--- src/rtl/and4_arb_pkg.sv ---
// Shared constants, grant-pick types and helpers for the round-robin AND arbiter.
//   clog2     : ceiling log2 used to size the requester index.
//   rot_pick  : rotating first-set search over up to N_MAX valid bits.
package and4_arb_pkg;

  localparam int unsigned N_DEFAULT     = 4;
  localparam int unsigned WIDTH_DEFAULT = 4;
  localparam int unsigned N_MAX         = 16;
  localparam int unsigned IDX_MAX_W     = 4;

  typedef struct packed {
    logic                 hit;
    logic [IDX_MAX_W-1:0] idx;
  } pick_t;

  function automatic int unsigned clog2(input int unsigned v);
    int unsigned r;
    r = 0;
    while ((32'd1 << r) < v) r++;
    return r;
  endfunction

  // First set bit of valid[0..n-1], scanning from ptr and wrapping modulo n.
  function automatic pick_t rot_pick(input logic [N_MAX-1:0]     valid,
                                     input logic [IDX_MAX_W-1:0] ptr,
                                     input int unsigned          n);
    pick_t       r;
    int unsigned j;
    r = '0;
    for (int unsigned i = 0; i < N_MAX; i++) begin
      j = (32'(ptr) + i) % n;
      if ((i < n) && !r.hit && valid[j[IDX_MAX_W-1:0]]) begin
        r.hit = 1'b1;
        r.idx = j[IDX_MAX_W-1:0];
      end
    end
    return r;
  endfunction

endpackage

--- src/rtl/and4_rr_arbiter_rr_pick.sv ---
// Combinational round-robin picker.
//   valid      : per-requester request bits
//   ptr        : highest-priority index this cycle
//   gnt_onehot : one-hot grant (zero when no request)
//   gnt_idx    : binary grant index (valid when hit)
//   hit        : at least one request present
import and4_arb_pkg::*;

module rr_pick #(
  parameter  int unsigned N    = N_DEFAULT,
  localparam int unsigned ID_W = clog2(N)
) (
  input  logic [N-1:0]    valid,
  input  logic [ID_W-1:0] ptr,
  output logic [N-1:0]    gnt_onehot,
  output logic [ID_W-1:0] gnt_idx,
  output logic            hit
);

  pick_t pick;

  always_comb begin
    pick       = rot_pick(N_MAX'(valid), IDX_MAX_W'(ptr), N);
    hit        = pick.hit;
    gnt_idx    = ID_W'(pick.idx);
    gnt_onehot = '0;
    if (pick.hit) gnt_onehot[gnt_idx] = 1'b1;
  end

endmodule

--- src/rtl/coreir_and.sv ---
// Bitwise AND datapath primitive.
//   in0, in1 : operands
//   out      : in0 & in1
module coreir_and #(
  parameter int unsigned width = 1
) (
  input  logic [width-1:0] in0,
  input  logic [width-1:0] in1,
  output logic [width-1:0] out
);

  assign out = in0 & in1;

endmodule

--- src/rtl/and4_rr_arbiter.sv ---
// N requesters share one WIDTH-bit AND datapath, granted round-robin, with a
// single registered result slot under valid/ready backpressure.
//   CLK, ASYNCRESETN     : clock, async active-low reset
//   REQ_VALID/REQ_READY  : per-requester handshake (READY one-hot or zero)
//   REQ_I0/REQ_I1        : packed operands, requester k at [k*WIDTH +: WIDTH]
//   OUT_VALID/OUT_READY  : result slot handshake
//   O, OUT_ID            : registered AND result and source requester index
import and4_arb_pkg::*;

module and4_rr_arbiter #(
  parameter  int unsigned N     = N_DEFAULT,
  parameter  int unsigned WIDTH = WIDTH_DEFAULT,
  localparam int unsigned ID_W  = clog2(N)
) (
  input  logic               CLK,
  input  logic               ASYNCRESETN,
  input  logic [N-1:0]       REQ_VALID,
  output logic [N-1:0]       REQ_READY,
  input  logic [N*WIDTH-1:0] REQ_I0,
  input  logic [N*WIDTH-1:0] REQ_I1,
  output logic               OUT_VALID,
  input  logic               OUT_READY,
  output logic [WIDTH-1:0]   O,
  output logic [ID_W-1:0]    OUT_ID
);

  logic [ID_W-1:0]  ptr_q, ptr_d;
  logic             out_valid_q, out_valid_d;
  logic [WIDTH-1:0] o_q, o_d;
  logic [ID_W-1:0]  out_id_q, out_id_d;

  logic [N-1:0]     gnt_onehot;
  logic [ID_W-1:0]  gnt_idx;
  logic             hit;
  logic             can_accept;
  logic             xfer;
  logic [WIDTH-1:0] opa, opb, and_res;

  rr_pick #(.N(N)) u_pick (
    .valid      (REQ_VALID),
    .ptr        (ptr_q),
    .gnt_onehot (gnt_onehot),
    .gnt_idx    (gnt_idx),
    .hit        (hit)
  );

  // Slot can take a new result if empty or being drained on this edge.
  assign can_accept = !out_valid_q || OUT_READY;

  // Gated by reset so requesters never see a grant while the slot is held in reset.
  assign REQ_READY = (ASYNCRESETN && can_accept && hit) ? gnt_onehot : '0;
  assign xfer      = |(REQ_VALID & REQ_READY);

  // Operand mux for the granted requester.
  always_comb begin
    opa = '0;
    opb = '0;
    for (int unsigned k = 0; k < N; k++) begin
      if (gnt_idx == ID_W'(k)) begin
        opa = REQ_I0[k*WIDTH +: WIDTH];
        opb = REQ_I1[k*WIDTH +: WIDTH];
      end
    end
  end

  coreir_and #(.width(WIDTH)) u_and (
    .in0 (opa),
    .in1 (opb),
    .out (and_res)
  );

  // Slot and pointer update; a grant on a draining edge replaces the old result.
  always_comb begin
    ptr_d       = ptr_q;
    out_valid_d = out_valid_q;
    o_d         = o_q;
    out_id_d    = out_id_q;
    if (xfer) begin
      o_d         = and_res;
      out_id_d    = gnt_idx;
      out_valid_d = 1'b1;
      ptr_d       = (gnt_idx == ID_W'(N - 1)) ? '0 : gnt_idx + 1'b1;
    end else if (OUT_READY) begin
      out_valid_d = 1'b0;
    end
  end

  always_ff @(posedge CLK or negedge ASYNCRESETN) begin
    if (!ASYNCRESETN) begin
      ptr_q       <= '0;
      out_valid_q <= 1'b0;
      o_q         <= '0;
      out_id_q    <= '0;
    end else begin
      ptr_q       <= ptr_d;
      out_valid_q <= out_valid_d;
      o_q         <= o_d;
      out_id_q    <= out_id_d;
    end
  end

  assign OUT_VALID = out_valid_q;
  assign O         = o_q;
  assign OUT_ID    = out_id_q;

endmodule

--- config.mk ---
export PLATFORM = ihp-sg13g2
export DESIGN_NAME = and4_rr_arbiter
export DESIGN_NICKNAME = d
export VERILOG_FILES = /design/src/rtl/and4_arb_pkg.sv /design/src/rtl/and4_rr_arbiter_rr_pick.sv /design/src/rtl/coreir_and.sv /design/src/rtl/and4_rr_arbiter.sv
export SDC_FILE = /design/constraint.sdc
export NUM_CORES = 1
export LEC_CHECK = 0
export BUFFER_PORTS_ARGS = -buffer_cell sg13g2_buf_2
export CAP_MARGIN = 20
export CORE_AREA = 22 22 85 88
export CTS_BUF_LIST = sg13g2_buf_8
export DETAILED_ROUTE_END_ITERATION = 16
export DIE_AREA = 0 0 107 110
export PLACE_DENSITY_LB_ADDON = 0.15
export SYNTH_ARGS = -nofsm -noshare
export SYNTH_HDL_FRONTEND = slang
export SYNTH_HIERARCHICAL = 1
export SYNTH_SLANG_ARGS = --single-unit
--- constraint.sdc ---
create_clock -name CLK -period 1.76 [get_ports CLK]
set_clock_uncertainty 0.1 [all_clocks]
set_input_delay 0.176 -clock CLK [delete_from_list [all_inputs] [get_ports CLK]]
set_output_delay 0.176 -clock CLK [all_outputs]
set_load 0.1 [all_outputs]
* Word level (Yosys, flattened, before mapping) *
Cells that the tools add are included.

word-level totals
  register bits after elaboration = 9
  output and inout port bits = 11
  logic and storage cells = 60

operators by class
  add/subtract/negate cells = 4
  $lt $le $gt $ge = 6
  eq/ne operators = 3
  multiplexer cells = 27
  bitwise gates (word level) = 2
  reductions and logical operators = 14

operators with widths
  cell                                                                                  number
  4-bit 2-to-1 mux                                                                      10
  2-bit by 5-bit less-than comparator with 1-bit output (second input constant)         4
  5-bit 2-to-1 mux                                                                      4
  4-bit bitwise AND                                                                     2
  1-bit binary-select mux with 2-bit select                                             4
  1-bit 2-to-1 mux                                                                      7
  1-bit logical AND                                                                     6
  2-bit by 1-bit adder with 2-bit output (second input constant)                        2
  2-bit adder (second input constant)                                                   2
  2-bit == test (second input constant)                                                 2
  1-bit zero test                                                                       4
  4-bit OR reduction                                                                    1
  2-bit by 3-bit less-than comparator with 1-bit output (second input constant)         1
  1-bit demux with 2-bit select                                                         1
  2-bit by 1-bit == test with 1-bit output (second input constant)                      1
  2-bit by 1-bit greater-or-equal comparator with 1-bit output (second input constant)  1
  2-bit zero test                                                                       1
  2-bit 2-to-1 mux                                                                      1
  2-bit nonzero test                                                                    1
  1-bit logical OR                                                                      1

* Longest topological paths before layout *
Gate-level depths: netlist (run 1).

  word-level depth = 21
  depth in mapped cells = 8
  gate-level depth less buffers = 6

* By module *
The synthesis (run 1) kept the hierarchy.

modules (own cells, without submodules)
  module           times used  cells an instance  area each (um^2)  seq. area each (um^2)
  and4_rr_arbiter  1           41                 1050.5            440.9
  rr_pick          1           33                 335.6             0.0
  coreir_and       1           4                  36.3              0.0

* Worst setup path after synthesis (run 1) *
No wires, ideal clock.

  path kind = reg2reg
  from = register ptr_q[1]
  to = register o_q[0] (netlist: O[0])
  library setup time = 126 ps
  data arrival time = 1213 ps
  required time = 1534 ps
  setup slack = 321 ps
  stages on the path, launching flop included = 9
  buffers on the path = 2
  path through = dfrbpq_1 > buf_16 > mux2_1 > nor2_1 > a221oi_1 > buf_2 > mux4_1 > and2_1 > mux2_1

on the way
  elaborated cells on any way between the ends = 44
  classes of those cells = 3 x add/sub; 2 x order compare; 3 x eq/ne; 24 x mux; 2 x bitwise; 10 x reduce/logical

RTL lines
  what                                                                                             line                   RTL
  from (decl)                                                                                      and4_rr_arbiter.sv:27  logic [ID_W-1:0] ptr_q, ptr_d;
  from (signal assigned)                                                                           and4_rr_arbiter.sv:95  ptr_q <= ptr_d;
  parallel branches: the longest is 11 deep, another holds 2-bit by 1-bit adder with 2-bit output  -
  5-bit 2-to-1 mux (*)                                                                             and4_arb_pkg.sv:32     if ((i < n) && !r.hit && valid[j[IDX_MAX_W-1:0]]) begin
  via gnt_idx[0]                                                                                   and4_rr_arbiter.sv:33  logic [ID_W-1:0] gnt_idx;
  2-bit zero test                                                                                  and4_rr_arbiter.sv:59  if (gnt_idx == ID_W'(k)) begin
  4-bit 2-to-1 mux (3 in series)                                                                   and4_rr_arbiter.sv:59
  4-bit 2-to-1 mux (*)                                                                             and4_rr_arbiter.sv:59
  via opb[0]                                                                                       and4_rr_arbiter.sv:37  logic [WIDTH-1:0] opa, opb, and_res;
  4-bit bitwise AND (*)                                                                            coreir_and.sv:12       assign out = in0 & in1;
  via and_res[0]                                                                                   and4_rr_arbiter.sv:37
  to (signal assigned)                                                                             and4_rr_arbiter.sv:92  o_q <= '0;
  to (signal assigned)                                                                             and4_rr_arbiter.sv:97  o_q <= o_d;
  to (decl)                                                                                        and4_rr_arbiter.sv:29  logic [WIDTH-1:0] o_q, o_d;

Mark *: on every way through the listed nets, which the timed path passes. The select of a mux whose other input is x is not followed.
A chain may end at the register's enable or synchronous reset.

* Final worst setup path (run 1) *
  from = register ptr_q[1]
  to = register out_id_q[0] (netlist: OUT_ID[0])

on the way
  longest elaborated chain between the ends = 20
  elaborated cells on any way between the ends = 31
  classes of those cells = 3 x add/sub; 2 x order compare; 16 x mux; 1 x bitwise; 9 x reduce/logical

ends and longest elaborated chain
  what                                                                                                                                                                line                           RTL
  parallel branches: the longest is 11 deep, another holds 2-bit by 1-bit adder with 2-bit output                                                                     -
  5-bit 2-to-1 mux (*)                                                                                                                                                and4_arb_pkg.sv:32
  2-bit by 3-bit less-than comparator with 1-bit output (not written as such) / 2-bit by 1-bit greater-or-equal comparator with 1-bit output (equally long branches)  and4_rr_arbiter_rr_pick.sv:27  if (pick.hit) gnt_onehot[gnt_idx] = 1'b1;
  1-bit logical AND (not written as such)                                                                                                                             and4_rr_arbiter_rr_pick.sv:27
  1-bit 2-to-1 mux (not written as such)                                                                                                                              and4_rr_arbiter_rr_pick.sv:27
  1-bit demux with 2-bit select                                                                                                                                       and4_rr_arbiter_rr_pick.sv:27
  4-bit 2-to-1 mux (*)                                                                                                                                                and4_rr_arbiter_rr_pick.sv:27
  via gnt_onehot[3]                                                                                                                                                   and4_rr_arbiter.sv:32          logic [N-1:0] gnt_onehot;
  4-bit 2-to-1 mux (*)                                                                                                                                                and4_rr_arbiter.sv:51          assign REQ_READY = (ASYNCRESETN && can_accept && hit) ? gnt_onehot : '0;
  4-bit bitwise AND (*)                                                                                                                                               and4_rr_arbiter.sv:52          assign xfer = |(REQ_VALID & REQ_READY);
  4-bit OR reduction (*)                                                                                                                                              and4_rr_arbiter.sv:52
  to (signal assigned)                                                                                                                                                and4_rr_arbiter.sv:98          out_id_q <= out_id_d;
  to (decl)                                                                                                                                                           and4_rr_arbiter.sv:30          logic [ID_W-1:0] out_id_q, out_id_d;

Marks and branches as above.

==> results of run 1 <==
-- power breakdown --
part	switching, mW	internal [mW]
Combinational	0.455	0.362
Clock	0.0523	0.127
Sequential	0.0480	0.401
Total	0.556	0.890
-- per-layer routing --
metal | vias to the layer above | global-route usage [%] | wire (microns)
Metal4 | 0 | 0 | 0
Metal1 | 419 | - | -
Metal5 | - | 0 | 0
Metal2 | 284 | 11.76 | 2227
Metal3 | 0 | 5.573 | 1255
-- registers in the layout, summed over array words and instances (netlist names) --
name and flops:
OUT_VALID 1, OUT_ID 2, ptr_q 2, O 4
-- synth_stat cells --
library cell / instances
mux4_1: 8
a221oi_1: 3
buf_16: 1
dfrbpq_1: 9
xor2_1: 1
and2_1: 8
a21oi_1: 6
mux2_1: 9
nor2_1: 5
a22oi_1: 4
buf_4: 1
inv_1: 6
a21o_1: 1
nand2b_1: 3
nand4_1: 1
buf_2: 2
o21ai_1: 3
nor2b_2: 1
nand2_1: 4
nor2b_1: 2
-- metrics by stage --
stage / power (mW) / instance area (sq um) / hold slack [ns] / std cells
2_1_floorplan: 1.153 / 1422 / 0.1730 / 78
3_3_place_gp: 1.278 / 1865 / 0.2089 / 131
3_5_place_dp: 1.278 / 1865 / 0.2100 / 131
4_1_cts: 1.457 / 1941 / 0.1711 / 135
5_1_grt: 1.512 / 1941 / 0.1778 / 135
6_report: 1.445 / 1941 / 0.1713 / 135
-- cells by family after synthesis --
logic type / Yosys count / share of synthesized area, %
XOR/XNOR: 1 / 1.021
AND/OR/NAND/NOR: 24 / 14.54
AO/OA/AOI/OAI: 17 / 12.75
multiplexers: 17 / 32.91
flip-flops: 9 / 31.00
buffers and inverters: 10 / 7.781
-- final timing paths --
| path | startpoint | end | slack (ns) |
|---|---|---|---|
| setup / recovery | ptr_q[1] | OUT_ID[0] | 0.19 |
| hold / removal | ASYNCRESETN | OUT_ID[1] | 0.17 |
| setup reg to reg | ptr_q[1] | OUT_ID[0] | 0.19 |
| hold reg to reg | O[2] | O[2] | 0.21 |
| max in group asynchronous | ASYNCRESETN | ptr_q[1] | 1.19 |
| min in group CLK | OUT_READY | OUT_VALID | 0.19 |
-- area by class of cell --
class                      instances  area, sq um  area share, %
clock buffer                       3        70.76          3.645
clock inverter                     1        5.443         0.2804
inverter                           6        32.66          1.682
multi-input combinational         59        870.9          44.86
sequential                         9        440.9          22.71
timing repair buffer              57        520.7          26.82
==> impl_metrics.json, run 1 <==
{
  "outcome": "complete, no violations",
  "crit_family": "buffers and inverters",
  "die_h_microns": 110,
  "ir_drop_mv": 2.595,
  "dieArea_sq_mm": 0.01177,
  "dp_worst_setup_slack_ns": 0.1983,
  "rows": 17,
  "clkLatencyLatePin_ns": 0.12,
  "crit_cells": 8,
  "layout_min_cycle_time_ns": 1.575,
  "max_stage_delay_ns": 0.25,
  "cts_resized": 0,
  "holdBufCountCts": 0,
  "grt_max_degree": 9,
  "synth_cells": 78,
  "clkTransAtPathRegs_ns": 0.02,
  "synth_cell_types": 20,
  "fill_cells": 267,
  "hp-class": "in -> async",
  "drv_fanout": 0,
  "hpwl_mm": 3.042,
  "rsz0062_at_grt": "no",
  "p_leak_nw": 139.7,
  "cts_sinks": 9,
  "area_growth_pct": 36.48,
  "drt-pass1-iter-count": 3,
  "path_max_fanout": 8,
  "postCtsSetupBuffers": 0,
  "vias": 703,
  "fin_nets": 175,
  "worst_slack_ns": 0.1853,
  "crit_type": "reg -> reg",
  "yosys_warnings": 5,
  "grt_pass1_vias": 764,
  "cap_violations": 0,
  "cp.required_ns": 1.66,
  "cts-htree-levels": 1,
  "critPathCaptureType": "register",
  "drtIter0Drc": 26,
  "grt_pass1_wl_mm": 5.212,
  "seq_area_frac_synth_pct": 31.00,
  "grt_antenna_before_repair": 0,
  "worst_pin_slew_ns": 0.2888,
  "synth_area_per_cell_sq_um": 18.24,
  "nWellTaps": 0,
  "io_pins": 50,
  "worst-path-buf-inv": 2,
  "fin_crit_sh_pct": 89.47,
  "crit_slowest_cell": "dfrbpq_1",
  "startpoint_type": "register",
  "synth.area.top_cells": "dfrbpq_1, mux4_1, mux2_1",
  "drive_above_1_share_pct": 40.74,
  "cp.arrival_ns": 1.48,
  "finalSetupTns_ns": 0,
  "start_util_pct": 35.20,
  "setup_viol": 0,
  "cts_buffers": 3,
  "port_buffers": 49,
  "gp_congestion": 0.5076,
  "relSlewSlack_pct": 88.48,
  "synth_top_area_share_pct": 31.00,
  "p_per_area_mw_per_mm2": 744.5,
  "drt-wirelength-per-cell_microns": 25.80,
  "worstPathCellList": "buf_1 > nand2b_1 > a21oi_1 > nor2_1 > a22oi_1 > a221oi_1 > buf_1 > mux2_1",
  "layout_common_cells": "buf_2, dfrbpq_1, mux2_1, mux4_1, and2_1",
  "cts.path.max_buffers": 2,
  "core-area_sq_mm": 0.004041,
  "grt_usage_pct": 4.160,
  "final_common_cell": "buf_2",
  "worstRegToRegCells": 8,
  "fmax_mhz": 635.0,
  "die_w_microns": 107,
  "final_util_pct": 48.05,
  "grt_overflow_total": 0,
  "drc_errors": 0,
  "netlist_area_sq_mm": 0.001422,
  "diodes": 0,
  "routed_wirelength_mm": 3.483,
  "cts_tree": "done",
  "syn-num-nets": 117,
  "report.final.slew_viol_count": 0,
  "finalHoldViolations": 0,
  "crit_top_cell": "buf_1",
  "yosys.area.top_type": "dfrbpq_1",
  "cts_root_buf": "buf_8",
  "viasPerCell": 5.207,
  "ys_seq_elements": 9,
  "antenna_left": 0
}
Power figures use the tool's default switching activity.
==> inputs of run 2 (changes only) <==
--- a/config.mk
+++ b/config.mk
@@ -5,6 +5,7 @@
 export SDC_FILE = /design/constraint.sdc
 export NUM_CORES = 1
 export LEC_CHECK = 0
+export ABC_AREA = 1
 export BUFFER_PORTS_ARGS = -buffer_cell sg13g2_buf_2
 export CAP_MARGIN = 20
 export CORE_AREA = 22 22 85 88
==> run 2 against run 1 <==
Against the previous run: highest routed layer is now Metal4; largest cell class unchanged; final area up 25%; sequential share of layout area fell by 4.4 points; synthesized cell count rose by 110%; critical path depth increased by 5; clock-buffer cell count did not move; register-to-register slack worse by 0.09 ns; fmax down 6.8%; core utilization increased by 12 points; global-route usage increased by 1.3 points; wire length increased by 34%; worst hold slack lost 0.038 ns; non-clock buffer count grew 2; critical path type is now reg -> out.
==> impl_metrics.json, run 2 <==
{
  "gp_congestion": 0.6286,
  "vias": 1172,
  "outcome": "complete, no violations",
  "cts-htree-levels": 1,
  "port_buffers": 49,
  "ys_seq_elements": 9,
  "layout_min_cycle_time_ns": 1.690,
  "drc_errors": 0,
  "seq_area_frac_synth_pct": 25.56,
  "netlist_area_sq_mm": 0.001725,
  "worstPathCellList": "buf_8 > xnor2_1 > nand2_2 > inv_1 > nor2_2 > nand2_1 > nand3_1 > nand2_2 > inv_4 > nor2_1 > nand2_1 > inv_1 > buf_4",
  "finalHoldViolations": 0,
  "grt_usage_pct": 5.436,
  "nWellTaps": 0,
  "cts_tree": "done",
  "grt_overflow_total": 0,
  "drv_fanout": 0,
  "die_w_microns": 107,
  "drive_above_1_share_pct": 45.29,
  "die_h_microns": 110,
  "io_pins": 50,
  "cap_violations": 0,
  "fin_nets": 263,
  "path_max_fanout": 8,
  "cts_buffers": 3,
  "antenna_left": 0,
  "max_stage_delay_ns": 0.19,
  "crit_slowest_cell": "dfrbpq_2",
  "grt_pass1_wl_mm": 7.142,
  "layout_common_cells": "nand2_1, buf_2, nand2_2, inv_1, a22oi_1",
  "start_util_pct": 42.70,
  "dp_worst_setup_slack_ns": 0.03909,
  "cts_sinks": 9,
  "critPathCaptureType": "primary output",
  "fin_crit_sh_pct": 96.00,
  "synth_cell_types": 19,
  "cts_root_buf": "buf_8",
  "synth_top_area_share_pct": 25.56,
  "yosysMostFrequentCell": "nand2_1",
  "dieArea_sq_mm": 0.01177,
  "synth_flop_cell": "dfrbpq_1",
  "hold-worst-slack_ns": 0.1329,
  "synth.area.top_cells": "dfrbpq_1, nand2_1, a22oi_1",
  "synth_common_cells": "nand2_1, inv_1, nor2_1",
  "report.final.slew_viol_count": 0,
  "final_common_cell": "nand2_1",
  "startpoint_type": "register",
  "relSlewSlack_pct": 90.82,
  "syn-num-nets": 200,
  "viasPerCell": 5.256,
  "area_growth_pct": 40.69,
  "setup_viol": 0,
  "rows": 17,
  "cp.arrival_ns": 1.41,
  "worst_pin_slew_ns": 0.2301,
  "worst_slack_ns": 0.07041,
  "core-area_sq_mm": 0.004041,
  "clkTransAtPathRegs_ns": 0.03,
  "cp.required_ns": 1.48,
  "drtIter0Drc": 68,
  "synth_cells": 161,
  "hpwl_mm": 3.957,
  "largest_reg_flops": 4,
  "grt_max_degree": 9,
  "crit_family": "simple AND/OR/NAND/NOR gates",
  "clkLatencyLatePin_ns": 0.12,
  "grt_pass1_vias": 1215,
  "hp-class": "in -> async",
  "synth_area_per_cell_sq_um": 10.72,
  "crit_type": "reg -> out",
  "drt-pass1-iter-count": 4,
  "yosys_warnings": 5,
  "diodes": 0,
  "routed_wirelength_mm": 4.677,
  "worst-path-buf-inv": 5,
  "cts.path.max_buffers": 2,
  "drt-wirelength-per-cell_microns": 20.97,
  "fmax_mhz": 591.9,
  "yosys.area.top_type": "dfrbpq_1",
  "grt_antenna_before_repair": 0
}
[run 2: cell types whose count changed after synthesis, sizes merged, moves of 4 or more]
cell   change
nor2      +15
a22oi     +10
mux2       -9
and2       -8
mux4       -8
a21oi      -4
nand2     +67
nand3      +9
inv       +20
[run 2: through the flow]
step / setup TNS [ns] / cell area [sq um] / std cells / utilization (%)
after floorplan: 0 / 1725 / 161 / -
after global placement: 0 / 2190 / 215 / 54.20
after detailed placement: 0 / 2190 / 215 / 54.20
after CTS: 0 / 2266 / 219 / 56.08
after global routing: -0.1986 / 2428 / 223 / 60.08
final: 0 / 2428 / 223 / 60.08
[run 2: repair_timing]
action / 4_1_cts / 5_1_grt
gates resized for setup: 0 / 33
endpoints found under the setup margin: 0 / 12
hold buffers: 0 / 0
setup buffers: 0 / 4
[run 2: worst reg2reg max path, stage delays in order (launching register included)]
cell and delay [ns]:
dfrbpq_2 0.19, buf_8 0.09, xnor2_1 0.17, nand2_2 0.10, inv_1 0.05, nor2_2 0.04, nand3_1 0.05, nand2_2 0.05
nor2_2 0.12, inv_4 0.07, nand2_1 0.05, inv_2 0.06, buf_2 0.10, a22oi_1 0.09, nand2_1 0.08, nand2_2 0.04
inv_2 0.02, nand2_1 0.03, nand2_1 0.04
[run 2: logic make-up (layout without fill, tap and decap cells)]
family	count (synthesis)	count (layout)	share of synthesized area (%)
DFF	9	9	25.56
AOI/OAI and AO/OA	17	17	10.70
and+or+nand+nor	106	106	49.86
buffers and inverters	27	89	12.20
xor gates and xnor gates	2	2	1.683
[run 2: layout make-up]
| type | instances | area, sq um |
|---|---|---|
| clock buffers | 3 | 70.76 |
| clock inverters | 1 | 5.443 |
| fillers | 252 | 1613 |
| inverters | 26 | 183.3 |
| multi-input cells | 125 | 1129 |
| flip-flops and latches | 9 | 444.5 |
| repair buffers | 59 | 595.1 |
[run 2: routing by layer]
| metal | vias to the layer above | global-route usage [%] | routed length, microns |
|---|---|---|---|
| Metal1 | 636 | - | - |
| Metal2 | 503 | 12.05 | 2195 |
| Metal3 | 33 | 9.873 | 2329 |
| Metal4 | 0 | 0 | 152 |
| Metal5 | - | 0 | 0 |
[run 2: worst paths after layout]
path	depth (start not counted)	startpoint	slack, ns	end
setup / recovery	13	ptr_q[0]	0.07	REQ_READY[2]
hold / removal	1	ASYNCRESETN	0.13	OUT_VALID
setup reg to reg	18	ptr_q[0]	0.10	O[2]
hold reg to reg	2	OUT_ID[0]	0.19	OUT_ID[0]
max in group asynchronous	2	ASYNCRESETN	1.13	O[1]
min in group CLK	4	OUT_READY	0.18	OUT_VALID
Power of run 2 is not shown: default switching activity piles up to over one toggle a cycle in this logic, so the estimate is an artifact.
==> inputs of run 3 (changes only) <==
--- a/config.mk
+++ b/config.mk
@@ -15,5 +15,4 @@
 export PLACE_DENSITY_LB_ADDON = 0.15
 export SYNTH_ARGS = -nofsm -noshare
 export SYNTH_HDL_FRONTEND = slang
-export SYNTH_HIERARCHICAL = 1
 export SYNTH_SLANG_ARGS = --single-unit
==> constraint.sdc (replaced) <==
create_clock -name CLK -period 1.95 [get_ports CLK]
set_clock_uncertainty 0.1 [all_clocks]
set_input_delay 0.195 -clock CLK [delete_from_list [all_inputs] [get_ports CLK]]
set_output_delay 0.195 -clock CLK [all_outputs]
set_load 0.1 [all_outputs]
==> run 3 against run 2 <==
Against the previous run: highest routed layer unchanged; final area shrank 1.3%; synthesized area rose by 0.32%; critical path depth shrank 1; cell count grew 1.3%; flip-flop and latch count did not move; register-to-register slack improved by 0.11 ns; global-route usage increased by 0.21 points; worst setup slack improved by 0.12 ns; critical path type unchanged; die area unchanged; via count fell by 0.68%; first-iteration DRC count fell by 4.4%; synthesized cell count rose by 4.3%.
==> impl_metrics.json, run 3 <==
{
  "outcome": "complete, no violations",
  "r2r-end": "O[0]",
  "worstRegToRegCells": 15,
  "area_growth_pct": 38.47,
  "drive_above_1_share_pct": 30.09,
  "synth_cell_types": 21,
  "cap_violations": 0,
  "hpwl_mm": 4.048,
  "grt_usage_pct": 5.643,
  "drc_errors": 0,
  "cp.required_ns": 1.65,
  "syn-num-nets": 207,
  "relSlewSlack_pct": 90.68,
  "pwr-share-clk_pct": 8.2,
  "clkTransAtPathRegs_ns": 0.02,
  "grt_max_degree": 9,
  "p_switching_mw": 1.015,
  "port_buffers": 49,
  "holdBufCountCts": 0,
  "vias": 1164,
  "final_util_pct": 59.32,
  "ir_drop_mv": 15.95,
  "die_h_microns": 110,
  "antenna_left": 0,
  "finalSetupTns_ns": 0,
  "fin_nets": 266,
  "path_max_fanout": 8,
  "synth_flop_cell": "dfrbpq_1",
  "max_stage_delay_ns": 0.23,
  "synth_area_per_cell_sq_um": 10.30,
  "yosys_warnings": 1,
  "p_sw_share_pct": 52.11,
  "drt-wirelength-per-cell_microns": 20.58,
  "gp_congestion": 0.5665,
  "r2r_slack_ns": 0.21,
  "p_per_area_mw_per_mm2": 812.9,
  "synth.area.top_cells": "nand2_1, dfrbpq_1, nor2_1",
  "start_util_pct": 42.84,
  "grt_overflow_total": 0,
  "yosys.area.top_type": "nand2_1",
  "grt_pass1_vias": 1205,
  "drt-pass1-iter-count": 4,
  "p_leak_nw": 114.6,
  "combPwrFrac_pct": 72.1,
  "viasPerCell": 5.150,
  "seq_power_share_pct": 19.7,
  "critPathCaptureType": "primary output",
  "worst_pin_slew_ns": 0.2337,
  "netlist_area_sq_mm": 0.001731,
  "startpoint_type": "register",
  "diodes": 0,
  "cts.path.max_buffers": 2,
  "drtIter0Drc": 65,
  "ys_seq_elements": 9,
  "p_int_mw": 0.9331,
  "drv_fanout": 0,
  "grt_antenna_before_repair": 0,
  "setup_viol": 0,
  "worstPathCellList": "inv_2 > buf_2 > nand2_1 > nand2_1 > nor2_1 > nor2_1 > nor2_1 > inv_1 > nand2_2 > nand2_2 > nor2_2 > buf_16",
  "hp-class": "in -> async",
  "crit_slowest_cell": "dfrbpq_2",
  "synth_cells": 168,
  "yosysMostFrequentCell": "nand2_1",
  "seq_area_frac_synth_pct": 25.47,
  "synth_common_cells": "nand2_1, nor2_1, nand3_1",
  "stdcell_count": 226,
  "cts_sinks": 9,
  "largest_reg_flops": 4,
  "dp.cells": 219,
  "clkLatencyLatePin_ns": 0.12,
  "cts_tree": "done",
  "fmax_mhz": 567.3,
  "fin_crit_sh_pct": 90.39,
  "crit_top_cell": "nor2_1",
  "crit_path_start": "ptr_q[0]",
  "io_pins": 50,
  "rsz0062_at_grt": "no",
  "routed_wirelength_mm": 4.651,
  "rows": 17,
  "r2r-start": "ptr_q[0]",
  "die_w_microns": 107,
  "cts_buffers": 3,
  "dieArea_sq_mm": 0.01177,
  "core-area_sq_mm": 0.004041,
  "layout_common_cells": "nand2_1, buf_2, nor2_1, nand3_1, inv_1",
  "layout_min_cycle_time_ns": 1.763,
  "nWellTaps": 0,
  "hold-worst-slack_ns": 0.1724,
  "cts-htree-levels": 1,
  "grt_pass1_wl_mm": 7.372,
  "report.final.slew_viol_count": 0,
  "cp.arrival_ns": 1.47,
  "cts_root_buf": "buf_8",
  "power_mw": 1.948,
  "synth_top_area_share_pct": 30.19,
  "finalHoldViolations": 0,
  "final_common_cell": "nand2_1",
  "crit_type": "reg -> out"
}
run 3: cell count changes after synthesis, sizes merged:
cell,change
a22oi,-10
nand4,+1
inv,-12
nor2b,+2
a21oi,+8
nor2,+4
nand3,+6
nor3,-1
o21ai,+1
buf,+4
nor4,-1
nand2,+3
a21o,+2
run 3: through the flow:
step / setup WS (ns) / area (sq um)
after floorplan: 0.002164 / 1731
after global placement: 0.2297 / 2275
after detailed placement: 0.1545 / 2275
after CTS: 0.01679 / 2351
after global routing: 0.008545 / 2397
final: 0.1873 / 2397
run 3: cell families after synthesis:
family                 Yosys count  share of synthesized area, %
AO/OA/AOI/OAI                   18                         10.26
XOR/XNOR                         2                         1.677
buffers and inverters           19                         8.177
flip-flops                       9                         25.47
AND/OR/NAND/NOR                120                         54.41
run 3: layer usage:
| metal | track usage, % | share of wire [%] | vias to the layer above | wire [microns] |
|---|---|---|---|---|
| Metal5 | 0 | 0 | - | 0 |
| Metal4 | 0.04085 | 1.1 | 0 | 49 |
| Metal3 | 8.885 | 45 | 25 | 2107 |
| Metal2 | 14.22 | 54 | 491 | 2494 |
| Metal1 | - | - | 648 | - |
run 3: power groups by stage:
stage | sequential [mW] | combinational (mW) | clock [mW]
6_report | 0.384 | 1.40 | 0.160
5_1_grt | 0.389 | 1.54 | 0.169
4_1_cts | 0.383 | 1.35 | 0.162
3_5_place_dp | 0.385 | 1.34 | 0
3_3_place_gp | 0.383 | 1.32 | 0
2_1_floorplan | 0.524 | 0.864 | 0
run 3: worst max path at each step:
stage,to,slack (ns),cells past startpoint
final,REQ_READY[0],0.19,12
after global routing,O[2],0.009,16
after CTS,REQ_READY[2],0.02,10
after detailed placement,REQ_READY[2],0.15,10
after global placement,REQ_READY[1],0.23,12
after floorplan,ptr_q[1],0.002,11
run 3: critical path: cells and delay by family (launching register included):
kind,cells,cell delay [ns]
buffers and inverters,4,0.37
AND/OR/NAND/NOR,8,0.75
flip-flops,1,0.23
run 3: repair_timing:
action,CTS,global route
setup buffers,0,3
setup endpoints to repair,0,7
resized for setup,0,6
run 3: layout make-up:
class / instances / area [sq um]
fill: 254 / 1644
multi-input combinational: 140 / 1165
timing repair buffer: 59 / 635.0
sequential: 9 / 442.7
inverter: 14 / 78.02
clock buffer: 3 / 70.76
clock inverter: 1 / 5.443
